## src/rtl/ahb_sram_ctrl.sv

```systemverilog
// AHB-Lite slave in front of a 1W/1R SRAM macro: zero-wait word access,
// byte/half writes merged through the read port, 1-cycle RAW stall, 2-cycle ERROR.
// Ports: AHB-Lite slave (HCLK, HRESET, HSEL, HADDR, HTRANS, HWRITE, HSIZE,
//   HWDATA, HREADY -> HREADYOUT, HRESP, HRDATA); SRAM write port (sram_csb0,
//   sram_addr0, sram_din0) and read port (sram_csb1, sram_addr1, sram_dout1).
module ahb_sram_ctrl #(
  parameter int ADDR_WIDTH = 8,
  parameter int DATA_WIDTH = 32
) (
  input  logic                  HCLK,
  input  logic                  HRESET,
  input  logic                  HSEL,
  input  logic [31:0]           HADDR,
  input  logic [1:0]            HTRANS,
  input  logic                  HWRITE,
  input  logic [2:0]            HSIZE,
  input  logic [DATA_WIDTH-1:0] HWDATA,
  input  logic                  HREADY,
  output logic                  HREADYOUT,
  output logic                  HRESP,
  output logic [DATA_WIDTH-1:0] HRDATA,
  output logic                  sram_csb0,
  output logic [ADDR_WIDTH-1:0] sram_addr0,
  output logic [DATA_WIDTH-1:0] sram_din0,
  output logic                  sram_csb1,
  output logic [ADDR_WIDTH-1:0] sram_addr1,
  input  logic [DATA_WIDTH-1:0] sram_dout1
);

  localparam logic [2:0] S_IDLE = 3'd0;
  localparam logic [2:0] S_RD   = 3'd1;
  localparam logic [2:0] S_WR   = 3'd2;
  localparam logic [2:0] S_HAZ  = 3'd3;
  localparam logic [2:0] S_ERR1 = 3'd4;
  localparam logic [2:0] S_ERR2 = 3'd5;

  logic [2:0]            state_q, state_d;
  logic                  wr_q, wr_d;
  logic [ADDR_WIDTH-1:0] idx_q, idx_d;
  logic [3:0]            mask_q, mask_d;
  logic                  sub_q, sub_d;

  logic                  req, valid, illegal, a_sub, a_rd, hazard;
  logic [ADDR_WIDTH-1:0] a_idx;
  logic [3:0]            a_mask;
  logic                  unused_bits;

  assign unused_bits = ^{HADDR[31:ADDR_WIDTH+2], HTRANS[0]};

  // req ignores HREADY so the stall decision does not loop through it
  assign req     = HSEL & HTRANS[1];
  assign valid   = req & HREADY;
  assign illegal = (HSIZE > 3'd2)
                 | ((HSIZE == 3'd1) & HADDR[0])
                 | ((HSIZE == 3'd2) & (HADDR[1:0] != 2'b00));
  assign a_idx   = HADDR[ADDR_WIDTH+1:2];
  assign a_sub   = (HSIZE != 3'd2);
  assign a_rd    = req & ~illegal & (~HWRITE | a_sub);
  assign hazard  = ~HRESET & (state_q == S_WR) & a_rd & (a_idx == idx_q);

  always_comb begin
    a_mask = 4'b1111;
    unique case (1'b1)
      (HSIZE == 3'd0): a_mask = 4'b0001 << HADDR[1:0];
      (HSIZE == 3'd1): a_mask = HADDR[1] ? 4'b1100 : 4'b0011;
      default:         a_mask = 4'b1111;
    endcase
  end

  always_comb begin
    state_d = S_IDLE;
    wr_d    = wr_q;
    idx_d   = idx_q;
    mask_d  = mask_q;
    sub_d   = sub_q;
    if (hazard || valid) begin
      wr_d   = HWRITE;
      idx_d  = a_idx;
      mask_d = a_mask;
      sub_d  = a_sub;
    end
    unique case (1'b1)
      hazard:              state_d = S_HAZ;
      (state_q == S_ERR1): state_d = S_ERR2;
      valid:               state_d = illegal ? S_ERR1
                                   : HWRITE  ? S_WR : S_RD;
      default:             state_d = S_IDLE;
    endcase
  end

  always_ff @(posedge HCLK) begin
    if (HRESET) begin
      state_q <= S_IDLE;
      wr_q    <= 1'b0;
      idx_q   <= '0;
      mask_q  <= '0;
      sub_q   <= 1'b0;
    end else begin
      state_q <= state_d;
      wr_q    <= wr_d;
      idx_q   <= idx_d;
      mask_q  <= mask_d;
      sub_q   <= sub_d;
    end
  end

  assign HREADYOUT = HRESET | ~((state_q == S_ERR1) | hazard);
  assign HRESP     = ~HRESET & ((state_q == S_ERR1) | (state_q == S_ERR2));
  assign HRDATA    = (~HRESET & (state_q == S_RD)) ? sram_dout1 : '0;

  assign sram_csb0  = HRESET | (state_q != S_WR);
  assign sram_addr0 = idx_q;

  // unmasked lanes keep the word fetched during the address phase
  for (genvar n = 0; n < 4; n++) begin : g_lane
    assign sram_din0[8*n +: 8] = mask_q[n] ? HWDATA[8*n +: 8]
                                           : sram_dout1[8*n +: 8];
  end

  always_comb begin
    sram_csb1  = 1'b1;
    sram_addr1 = a_idx;
    if (!HRESET) begin
      if (state_q == S_HAZ) begin
        // re-issue the read that was blocked by the write
        sram_csb1  = wr_q & ~sub_q;
        sram_addr1 = idx_q;
      end else if (valid && a_rd && !hazard) begin
        sram_csb1 = 1'b0;
      end
    end
  end

endmodule

```

## config.mk

```make
export PLATFORM = ihp-sg13g2
export DESIGN_NAME = ahb_sram_ctrl
export DESIGN_NICKNAME = d
export VERILOG_FILES = /design/src/rtl/ahb_sram_ctrl.sv
export SDC_FILE = /design/constraint.sdc
export NUM_CORES = 1
export LEC_CHECK = 0
export BUFFER_PORTS_ARGS = -buffer_cell sg13g2_buf_2
export CAP_MARGIN = 25
export CORE_MARGIN = 20
export CORE_UTILIZATION = 39
export CTS_BUF_LIST = sg13g2_buf_16
export DETAILED_ROUTE_END_ITERATION = 8
export GPL_TIMING_DRIVEN = 0
export PLACE_DENSITY = 0.82
export REMOVE_ABC_BUFFERS = 1
export SKIP_LAST_GASP = 1
export SLEW_MARGIN = 20
export SYNTH_ARGS = -nofsm -noshare
export SYNTH_HDL_FRONTEND = slang
export SYNTH_SLANG_ARGS = --single-unit
```

## constraint.sdc

```tcl
create_clock -name HCLK -period 1.6 [get_ports HCLK]
set_input_delay 0.24 -clock HCLK [delete_from_list [all_inputs] [get_ports HCLK]]
set_output_delay 0.24 -clock HCLK [all_outputs]
set_load 0.01 [all_outputs]
```

Yosys cells after proc, flatten, opt, wreduce, memory -nomap -nowiden
Index checks and enable logic that the tools add are counted.
{"block": "word_totals", "reg_bits": 17, "in_bits": 106, "out_inout_bits": 84, "word_cells": 62}
{"block": "classes", "n_lt_le_gt_ge": 1, "eq_ne": 10, "shifts": 1, "n_mux": 15, "bitwise": 24, "reduce_logical": 6}
{"op": "$mux 8", "count": 6}
{"op": "$mux 32", "count": 1}
{"op": "$and 1x1->1", "count": 12}
{"op": "$eq 3x2->1 const B", "count": 3}
{"op": "$pmux 3 s3", "count": 1}
{"op": "$eq 8x8->1", "count": 1}
{"op": "$pmux 4 s2", "count": 1}
{"op": "$or 1x1->1", "count": 7}
{"op": "$eq 3x1->1 const B", "count": 2}
{"op": "$eq 3x3->1 const B", "count": 2}
{"op": "$ne 3x2->1 const B", "count": 2}
{"op": "$not 1->1", "count": 5}
{"op": "$mux 4", "count": 1}
{"op": "$shl 1x2->4 const A", "count": 1}
{"op": "$gt 3x2->1 const B", "count": 1}
{"op": "$logic_not 3->1", "count": 1}
{"op": "$mux 1", "count": 3}
{"op": "$mux 3", "count": 1}
{"op": "$logic_and 1x1->1", "count": 2}
{"op": "$mux 2", "count": 1}
{"op": "$reduce_bool 2->1", "count": 1}
{"op": "$logic_not 1->1", "count": 1}
{"op": "$logic_or 1x1->1", "count": 1}

Logic depth before layout (Yosys ltp)
Gate-level depths: netlist (run 1).
{"block": "logic_depth", "depth_word": 14, "depth_mapped": 7}

Worst setup path before layout (run 1)
OpenSTA, ideal clock, no wires.
{"block": "synth_path", "path_kind": "input -> register", "from": "input HRESET", "to": "register mask_q[3]", "setup_ns": 0.118, "t_arrival_ns": 1.106, "required_ns": 1.482, "path_slack_ns": 0.376, "cell_stages": 7, "path_cell_list": "buf_8 > nor2b_2 > nand4_1 > nor4_2 > a21oi_2 > buf_8 > mux2_1"}
{"block": "synth_between", "elab_chain_cells": 5}
{"item": "start, declared", "line": "11", "source": "input logic HRESET,"}
{"item": "$not 1->1", "line": "59", "source": "assign hazard = ~HRESET & (state_q == S_WR) & a_rd & (a_idx == idx_q);"}
{"item": "$and 1x1->1 (3 in series)", "line": "59"}
{"item": "$logic_or 1x1->1", "line": "76", "source": "if (hazard || valid) begin"}
{"item": "end signal, assigned", "line": "102", "source": "mask_q <= mask_d;"}
{"item": "end, declared", "line": "40", "source": "logic [3:0] mask_q, mask_d;"}
Several ways; a longest one is shown, not always the timed one.
A chain may end at the register's enable or synchronous reset.

Worst setup path after layout (run 1)
{"block": "layout_path", "from": "register idx_q[4] (netlist: sram_addr0[4])", "to": "output HREADYOUT"}
{"block": "layout_between", "elab_chain_cells": 5}
{"item": "start, declared", "line": "39", "source": "logic [ADDR_WIDTH-1:0] idx_q, idx_d;"}
{"item": "start signal, assigned", "line": "101", "source": "idx_q <= idx_d;"}
{"item": "$eq 8x8->1", "line": "59"}
{"item": "$and 1x1->1", "line": "59"}
{"item": "$or 1x1->1", "line": "107", "source": "assign HREADYOUT = HRESET | ~((state_q == S_ERR1) | hazard);"}
{"item": "$not 1->1", "line": "107"}
{"item": "$or 1x1->1", "line": "107"}
{"item": "end, declared", "line": "19", "source": "output logic HREADYOUT,"}
Every way passes these cells.

==> results of run 1 <==
[path summary, 6_finish.rpt]
kind / from / slack (ns) / endpoint
hold / removal: HWRITE / 0.33 / state_q[1]
setup reg to reg: sram_addr0[4] / 0.23 / sub_q
hold reg to reg: state_q[2] / 0.35 / state_q[2]
setup / recovery: sram_addr0[4] / 0.17 / HREADYOUT
[flip-flops by register name, indices dropped and copies added, names as in the netlist]
register and count:
sub_q 1, mask_q 4, wr_q 1, sram_addr0 8
state_q 3
[per-layer routing]
metal,wire (um),up-vias
Metal2,5450,903
Metal3,5300,20
Metal5,0,-
Metal4,58,0
Metal1,-,1071
[cell type report]
cell class	count	area [um^2]	area share, %
Multi-Input combinational cell	168	2060	41.7
Timing Repair Buffer	184	1670	33.7
Sequential cell	17	833	16.9
Clock buffer	5	227	4.59
Tie cell	17	123	2.50
Clock inverter	3	16.3	0.330
Inverter	3	16.3	0.330
[logic make-up after synthesis]
kind of cell / Yosys count
other cells: 1
buf+inv: 18
simple gates: 88
mux: 54
flops: 17
compound gates: 20
xor+xnor: 6
[power groups by stage]
stage          clock network [mW]  logic [mW]  registers [mW]
2_1_floorplan                   0       0.130           0.615
3_3_place_gp                    0       0.289           0.617
3_5_place_dp                    0       0.312           0.610
4_1_cts                     0.625       0.315           0.606
5_1_grt                     0.643       0.340           0.607
6_report                    0.614       0.317           0.606
[per-stage QoR]
step	hold slack [ns]	util [%]	setup WS, ns	setup TNS (ns)	instance area, um^2
finish	0.333	67.3	0.168	0	4940
global route	0.341	67.3	0.0634	0	4940
CTS	0.328	67.2	0.00141	0	4930
detailed placement	0.360	63.7	-0.339	-4.26	4680
global placement	0.332	61.8	-0.0460	-1.34	4540
floorplan	0.293	-	0.383	0	3030
[cell usage after synthesis]
master / count / share of area [%]
a21oi_1: 11 / 3.3
a21oi_2: 1 / 0.47
a22oi_1: 2 / 0.71
and2_1: 35 / 10
and3_1: 1 / 0.42
buf_1: 13 / 3.1
buf_8: 2 / 1.5
dfrbpq_1: 17 / 27
inv_1: 3 / 0.53
mux2_1: 54 / 32
nand2_1: 4 / 0.95
nand2b_1: 5 / 1.5
nand3_1: 1 / 0.30
nand4_1: 3 / 1.1
nor2_1: 10 / 2.4
nor2b_1: 23 / 6.8
nor2b_2: 1 / 0.42
nor3_1: 1 / 0.30
nor4_1: 2 / 0.71
nor4_2: 1 / 0.71
o21ai_1: 6 / 1.8
or2_1: 1 / 0.30
tiehi: 1 / 0.24
xnor2_1: 6 / 2.8
[what timing repair did]
item                                    in CTS  in global routing
setup buffers                                1                  0
resized for setup                            6                  3
endpoints found under the setup margin      16                 18
pin swaps                                    0                  1
hold endpoints to repair                     0                  0
hold buffers                                 0                  0
[worst max-delay path: stages, from the launching register on]
cell and delay [ns]:
dfrbpq_1 0.21, xnor2_1 0.11, nand4_1 0.17, nor4_2 0.24, a22oi_1 0.12, or2_1 0.13
buf_2 0.08
==> results.json, run 1 <==
{
  "status": "complete, no violations",
  "grt_pass1_wl_mm": 15.2,
  "grt_pass1_vias": 2082,
  "dpl.cell_count": 390,
  "finalNonFillerCells": 397,
  "dieArea_um2": 16500,
  "grtUsagemetal4_pct": 0,
  "ant_nets": 0,
  "wl_mm": 10.8,
  "use_metal3_pct": 14.2,
  "reg2reg_depth": 6,
  "hold_depth": 3,
  "slew_headroom_pct": 90.3,
  "rsz0062_at_grt": "false",
  "end_kind": "output port",
  "metal2_usage_pct": 20.5,
  "area_growth_pct": 61.7,
  "yosysSeqAreaShare_pct": 27.2,
  "nFillCells": 368,
  "via_count": 1994,
  "core-area_um2": 7340,
  "layout-drive-gt1-share_pct": 45.1,
  "io_buffers": 166,
  "p_leak_nw": 193,
  "avgViaCountPerCell": 5.02,
  "top_usage_layer": "Metal2",
  "syn_area_per_cell_um2": 15.0,
  "ir_drop_mv": 2.72,
  "worstMarginPinSlew_ns": 0.243,
  "arrival_ns": 1.19,
  "clkPwrFrac_pct": 39.9,
  "swShare_pct": 19.6,
  "synth_comb_area_leader": "multiplexers",
  "min_path_type": "in -> reg",
  "wl_per_cell_um": 27.2,
  "initial_core_util_pct": 41.6,
  "p_int_mw": 1.23,
  "synth_compound_area_share_pct": 6.23,
  "power_mw": 1.54,
  "worstPathRequired_ns": 1.36,
  "drtIter0Drc": 110,
  "min_period_ns": 1.43,
  "cts_sinks": 17,
  "synthesis.area_um2": 3060,
  "tapCellCount": 0,
  "dpl.hpwl_mm": 9.58,
  "power.switching_uw": 302,
  "path_clk_slew_ns": 0.02,
  "clockBufferDepth": 2,
  "gr-usage-all-layers_pct": 8.49,
  "grt.overflow.total": 0,
  "ys_ff_latch": 17,
  "power_frac_seq_pct": 39.4,
  "num_rows": 22,
  "fin_skew_ns": 0.00331,
  "place.gp.congestion": 0.568,
  "synth_xor_area_share_pct": 2.85,
  "synth_cells": 204,
  "layout_common_cells": "buf_2, mux2_1, and2_1",
  "ys_warn_count": 1,
  "synth.area.mux_share_pct": 32.0,
  "slew_violations": 0,
  "drv_fanout": 0,
  "worst-setup-path-type": "reg -> out",
  "fin_crit_sh_pct": 89.5,
  "drc": 0,
  "first_pass_iters": 4,
  "cts_tree": "done",
  "antenna_found_initial": 0,
  "path_max_fanout": 4,
  "setup_violations": 0,
  "cts_root_buffer": "buf_16",
  "drv_cap": 0,
  "final-hold-violation-count": 0,
  "mostFrequentLayoutCell": "buf_2",
  "grt_max_degree": 9,
  "die_height_um": 129,
  "synth_cell_type_count": 24,
  "synth-simple-area-share_pct": 26.2,
  "p_comb_share_pct": 20.6,
  "htreeDepth": 2,
  "numCtsBuffers": 5,
  "power.density_nw_per_um2": 311,
  "top_level_ports": 190,
  "worstSkewPairLatency_ns": 0.13,
  "fmax_mhz": 698,
  "n_antenna_cell": 0,
  "die_width_um": 129,
  "start_kind": "flip-flop",
  "fin_nets": 502
}
No activity file was read; power rests on OpenSTA's default activity.
==> inputs of run 2 (changes only) <==
--- a/config.mk
+++ b/config.mk
@@ -5,14 +5,15 @@
 export SDC_FILE = /design/constraint.sdc
 export NUM_CORES = 1
 export LEC_CHECK = 0
+export ABC_AREA = 1
 export BUFFER_PORTS_ARGS = -buffer_cell sg13g2_buf_2
 export CAP_MARGIN = 25
 export CORE_MARGIN = 20
-export CORE_UTILIZATION = 39
+export CORE_UTILIZATION = 41
 export CTS_BUF_LIST = sg13g2_buf_16
 export DETAILED_ROUTE_END_ITERATION = 8
 export GPL_TIMING_DRIVEN = 0
-export PLACE_DENSITY = 0.82
+export PLACE_DENSITY = 0.83
 export REMOVE_ABC_BUFFERS = 1
 export SKIP_LAST_GASP = 1
 export SLEW_MARGIN = 20
==> results.json, run 2 <==
{
  "status": "complete, no violations",
  "core-area_um2": 7800,
  "end_kind": "output port",
  "die_height_um": 130,
  "synth_cells": 339,
  "dpl.hpwl_mm": 10.7,
  "hold_path_startpoint": "HADDR[9]",
  "synth_top_area_share_pct": 25.1,
  "regToRegStartpoint": "state_q[1]",
  "slowest_delay_ns": 0.20,
  "clockBufferDepth": 2,
  "syn_area_per_cell_um2": 9.81,
  "drc": 0,
  "synth_area_leaders": "dfrbpq_1, nand2_1, o21ai_1, nor2_1, inv_1",
  "arrival_ns": 1.30,
  "cts_sinks": 17,
  "critPathLaunch": "state_q[1]",
  "antenna_found_initial": 0,
  "cts_root_buffer": "buf_16",
  "design_area_um2": 5250,
  "worstPathRequired_ns": 1.36,
  "worstSkewPairLatency_ns": 0.13,
  "power.density_nw_per_um2": 293,
  "grt_pass1_wl_mm": 18.1,
  "dieArea_um2": 16900,
  "setup_violations": 0,
  "n_antenna_cell": 0,
  "grt.overflow.total": 0,
  "synthesis.area_um2": 3320,
  "min_path_type": "in -> reg",
  "cp_slowest_cell": "dfrbpq_1",
  "place.gp.congestion": 0.671,
  "crit_chain": "inv_2 > nor2_2 > nand3_1 > nor3_1 > nand3_1 > buf_4 > buf_2 > nand2_1 > nand2_1 > buf_2",
  "layout_common_cells": "buf_2, nand2_1, inv_1",
  "path_clk_slew_ns": 0.02,
  "synth.most_common_cell": "nand2_1",
  "ant_nets": 0,
  "final.setup.tns_ns": 0,
  "swShare_pct": 21.4,
  "slew_violations": 0,
  "synth_flop_cell": "dfrbpq_1",
  "yosysSeqAreaShare_pct": 25.1,
  "synthTopCellsByCount": "nand2_1, inv_1, nor2_1, o21ai_1, nand3_1",
  "first_pass_iters": 4,
  "die_width_um": 130,
  "fmax_mhz": 648,
  "avgViaCountPerCell": 4.97,
  "power.switching_uw": 329,
  "largest_reg_flops": 8,
  "mostFrequentLayoutCell": "buf_2",
  "nFillCells": 464,
  "ys_ff_latch": 17,
  "clkPwrFrac_pct": 39.9,
  "p_int_mw": 1.21,
  "wl_metal2_mm": 6.85,
  "path_max_fanout": 8,
  "area_growth_pct": 57.8,
  "cts_tree": "done",
  "worstMarginPinSlew_ns": 0.194,
  "rsz0062_at_grt": "true",
  "fin_skew_ns": 0.000777,
  "num_rows": 23,
  "fin_util_pct": 67.2,
  "drtIter0Drc": 122,
  "htreeDepth": 2,
  "p_comb_share_pct": 20.7,
  "initial_core_util_pct": 42.6,
  "drv_fanout": 0,
  "final-hold-violation-count": 0,
  "grt_pass1_vias": 2547,
  "fin_crit_sh_pct": 96.4,
  "ir_drop_mv": 17.6,
  "dr_wl_metal3_mm": 4.94,
  "wl_per_cell_um": 22.4,
  "drv_cap": 0,
  "dpl_cell_area_um2": 4980,
  "power_frac_seq_pct": 39.5,
  "fin_nets": 642,
  "tapCellCount": 0,
  "hold_buffers": 0,
  "p_leak_nw": 188,
  "power_mw": 1.54,
  "slew_headroom_pct": 92.3,
  "ys_warn_count": 1,
  "gr-usage-all-layers_pct": 9.47,
  "io_buffers": 166,
  "synth_cell_type_count": 23,
  "wl_mm": 12.1,
  "numCtsBuffers": 5,
  "via_count": 2670,
  "top_level_ports": 190,
  "grt_max_degree": 9,
  "start_kind": "flip-flop",
  "wl_metal4_um": 264,
  "worst-setup-path-type": "reg -> out",
  "yosys.area.top_type": "dfrbpq_1",
  "layout-drive-gt1-share_pct": 35.2,
  "min_period_ns": 1.54
}
-- run 2: cell type report --
type / instances / area (um^2) / area share [%]
clock buffers: 5 / 227 / 4.32
clock inverters: 3 / 16.3 / 0.311
inverters: 62 / 347 / 6.61
multi-input cells: 242 / 2000 / 38.1
flip-flops and latches: 17 / 833 / 15.9
tie cells: 17 / 123 / 2.35
repair buffers: 191 / 1700 / 32.4
-- run 2: worst paths after layout --
kind                        end  slack, ns  cells after the start
setup / recovery      HREADYOUT       0.06                     10
hold / removal    sram_addr0[7]       0.31                      3
setup reg to reg  sram_addr0[2]       0.14                     12
hold reg to reg       mask_q[3]       0.39                      2
-- run 2: repair_timing --
item | in CTS | in global routing
pin swaps | 1 | 0
setup buffers | 1 | 0
setup endpoints to repair | 9 | 8
gates resized for setup | 3 | 2
-- run 2: metal layers --
layer	GRT usage (%)	share of wire [%]	vias to the layer above
Metal4	0	2.2	0
Metal2	25.9	57	1197
Metal5	0	0	-
Metal3	13.6	41	48
Metal1	-	-	1425
-- run 2: kinds of logic (layout without fill, tap and decap cells) --
kind of cell    after synthesis  count (layout)  share of synthesized area, %
flops                        17              17                          25.1
other cells                   1              17                         0.218
buf+inv                      79             261                          14.6
simple gates                187             187                          44.7
xor+xnor                      3               3                          1.31
compound gates               52              52                          14.2
-- run 2: critical path: cells and delay by family (launching register included) --
family | cells | cell delay (ns)
buffers and inverters | 4 | 0.39
DFF | 1 | 0.20
and+or+nand+nor | 6 | 0.58
-- run 2: power by group through the flow --
stage / logic (mW) / clock network, mW / registers, mW
finish: 0.317 / 0.613 / 0.606
global route: 0.346 / 0.636 / 0.607
floorplan: 0.128 / 0 / 0.619
CTS: 0.314 / 0.616 / 0.606
global placement: 0.284 / 0 / 0.620
detailed placement: 0.312 / 0 / 0.610
-- run 2: through the flow --
step	hold slack (ns)	worst slack [ns]	std cells
after global routing	0.304	-0.0271	537
after detailed placement	0.384	-0.326	528
after floorplan	0.346	0.0498	338
final	0.306	0.0569	537
after global placement	0.368	-0.634	504
after CTS	0.300	0.0319	537
==> inputs of run 3 (changes only) <==
--- a/config.mk
+++ b/config.mk
@@ -7,7 +7,7 @@
 export LEC_CHECK = 0
 export ABC_AREA = 1
 export BUFFER_PORTS_ARGS = -buffer_cell sg13g2_buf_2
-export CAP_MARGIN = 25
+export CAP_MARGIN = 20
 export CORE_MARGIN = 20
 export CORE_UTILIZATION = 41
 export CTS_BUF_LIST = sg13g2_buf_16
@@ -15,6 +15,7 @@
 export GPL_TIMING_DRIVEN = 0
 export PLACE_DENSITY = 0.83
 export REMOVE_ABC_BUFFERS = 1
+export SETUP_SLACK_MARGIN = 0.4
 export SKIP_LAST_GASP = 1
 export SLEW_MARGIN = 20
 export SYNTH_ARGS = -nofsm -noshare
==> results.json, run 3 (synthesis gave the netlist of run 2 again) <==
{
  "dpl.hpwl_mm": 10.7,
  "worst-path-buf-inv": 9,
  "nFillCells": 369,
  "fin_crit_sh_pct": 94.7,
  "crit_top_cell": "buf_1",
  "regToRegEndpoint": "sram_addr0[0]",
  "status": "complete, no violations",
  "min_path_type": "in -> reg",
  "cp.depth": 16,
  "rsz0062_at_grt": "true",
  "grt_pass1_wl_mm": 20.1,
  "finalNonFillerCells": 569,
  "num_rows": 23,
  "layout_common_cells": "buf_2, nand2_1, inv_1",
  "min_period_ns": 1.51,
  "end_kind": "flip-flop",
  "slowest_delay_ns": 0.20,
  "drc": 0,
  "grt_pass1_vias": 2693,
  "area_growth_pct": 79.7,
  "fmax_mhz": 660,
  "path_max_fanout": 3,
  "mostFrequentLayoutCell": "buf_2",
  "top_level_ports": 190,
  "multi_input_area_um2": 2150,
  "ir_drop_mv": 3.71,
  "die_height_um": 130,
  "largest_reg_flops": 8,
  "drtIter0Drc": 193,
  "grt.overflow.total": 0,
  "start_kind": "flip-flop",
  "first_pass_iters": 4,
  "clockBufferDepth": 2,
  "seqCellArea_um2": 846,
  "ant_nets": 0,
  "cp_slowest_cell": "dfrbpq_2",
  "power.density_nw_per_um2": 266,
  "n_antenna_cell": 0,
  "slew_headroom_pct": 92.0,
  "fin_util_pct": 76.5,
  "wl_mm": 14.2,
  "io_buffers": 166,
  "via_count": 3042,
  "dieArea_um2": 16900,
  "path_delay_family": "simple AND/OR/NAND/NOR gates",
  "htreeDepth": 2,
  "antenna_found_initial": 0,
  "slew_violations": 0,
  "final-hold-violation-count": 0,
  "fin_skew_ns": 0.00154,
  "cts_tree": "done",
  "cts_root_buffer": "buf_16",
  "worstMarginPinSlew_ns": 0.201,
  "regToRegStartpoint": "state_q[1]",
  "post-place-ws_ns": -0.326,
  "initial_core_util_pct": 42.6,
  "wl_per_cell_um": 25.0,
  "worstPathRequired_ns": 1.61,
  "timing.final.ws_setup_ns": 0.0853,
  "drv_fanout": 0,
  "hold_buffers": 0,
  "place.gp.congestion": 0.671,
  "crit_chain": "inv_4 > nor2_2 > nand3_1 > nor3_2 > nand3_1 > buf_1 > buf_1 > buf_1 > buf_1 > buf_1 > buf_1 > buf_1 > buf_2 > nand3_1 > nand2_1 > nor2_1",
  "endpoint": "sram_addr0[0]",
  "numCtsBuffers": 5,
  "core-area_um2": 7800,
  "layout-drive-gt1-share_pct": 46.9,
  "gr-usage-all-layers_pct": 10.6,
  "critPathLaunch": "state_q[1]",
  "setup_violations": 0,
  "path_clk_slew_ns": 0.02,
  "tapCellCount": 0,
  "p_leak_nw": 168,
  "regToRegSetupSlack_ns": 0.09,
  "grt_max_degree": 9,
  "arrival_ns": 1.53,
  "drv_cap": 0,
  "cts_sinks": 17,
  "avgViaCountPerCell": 5.35,
  "worst-setup-path-type": "reg -> reg",
  "reg2reg_depth": 16,
  "die_width_um": 130,
  "worstSkewPairLatency_ns": 0.13,
  "fin_nets": 674,
  "dpl.cell_count": 528
}
-- run 3: cell types whose count changed in the layout (fill, tap and decap cells not counted), moves of 7 or more --
| cell | before | now |
|---|---|---|
| buf_1 | 21 | 30 |
| buf_2 | 169 | 176 |
| buf_8 | 0 | 12 |
| dfrbpq_1 | 17 | 10 |
| dfrbpq_2 | 0 | 7 |
| inv_1 | 62 | 55 |
| nand2_1 | 83 | 71 |
| nand2_2 | 1 | 13 |
| nor2_1 | 53 | 27 |
| nor2_2 | 10 | 36 |
-- run 3: layer usage --
| layer | global-route usage, % | vias to the layer above | part of all wire, % | wire [um] |
|---|---|---|---|---|
| Metal1 | - | 1490 | - | - |
| Metal2 | 29.9 | 1390 | 55 | 7780 |
| Metal3 | 14.1 | 162 | 38 | 5350 |
| Metal4 | 0.692 | 0 | 7.8 | 1110 |
| Metal5 | 0 | - | 0 | 0 |
-- run 3: worst min-delay path by stage --
stage	from	end	slack, ns	depth (start not counted)
after detailed placement	wr_q	wr_q	0.38	4
after floorplan	HWRITE	wr_q	0.35	2
after CTS	HADDR[4]	sram_addr0[2]	0.30	3
final	HADDR[4]	sram_addr0[2]	0.30	3
after global routing	HADDR[5]	sram_addr0[3]	0.30	3
after global placement	wr_q	wr_q	0.37	4
-- run 3: repair_timing --
action,in CTS,in global routing
setup endpoints to repair,58,72
gates resized for setup,49,63
gates cloned,0,0
setup buffers,22,11
pin swaps,8,9
-- run 3: worst reg2reg max path: stages (launching register included) --
cell and delay (ns):
dfrbpq_2 0.20, inv_4 0.03, nor2_2 0.05, nand3_1 0.15, nor3_2 0.15, nand3_1 0.11
buf_1 0.09, buf_1 0.06, buf_1 0.06, buf_1 0.06, buf_1 0.07, buf_1 0.07
buf_1 0.06, buf_2 0.09, nand3_1 0.04, nand2_1 0.06, nor2_1 0.05
-- run 3: per-stage QoR --
stage          total power [mW]  instance area (um^2)  hold WS [ns]   TNS, ns
6_report                   1.59                  5970         0.301         0
5_1_grt                    1.65                  5970         0.304  -0.00711
4_1_cts                    1.55                  5560         0.296         0
3_5_place_dp              0.922                  4980         0.384     -3.23
3_3_place_gp              0.904                  4810         0.368    -24.03
2_1_floorplan             0.747                  3300         0.346         0
-- run 3: final cells by class --
cell class | instances | area share, %
clock buffer | 5 | 3.80
clock inverter | 3 | 0.273
inverter | 62 | 6.32
multi-input combinational | 242 | 36.0
sequential | 17 | 14.2
tie | 17 | 2.07
timing repair buffer | 223 | 37.4
-- run 3: where the power goes --
| group | switching, mW | internal, mW |
|---|---|---|
| logic | 0.190 | 0.165 |
| registers | 0.00863 | 0.601 |
| clock network | 0.165 | 0.460 |
| total | 0.364 | 1.23 |
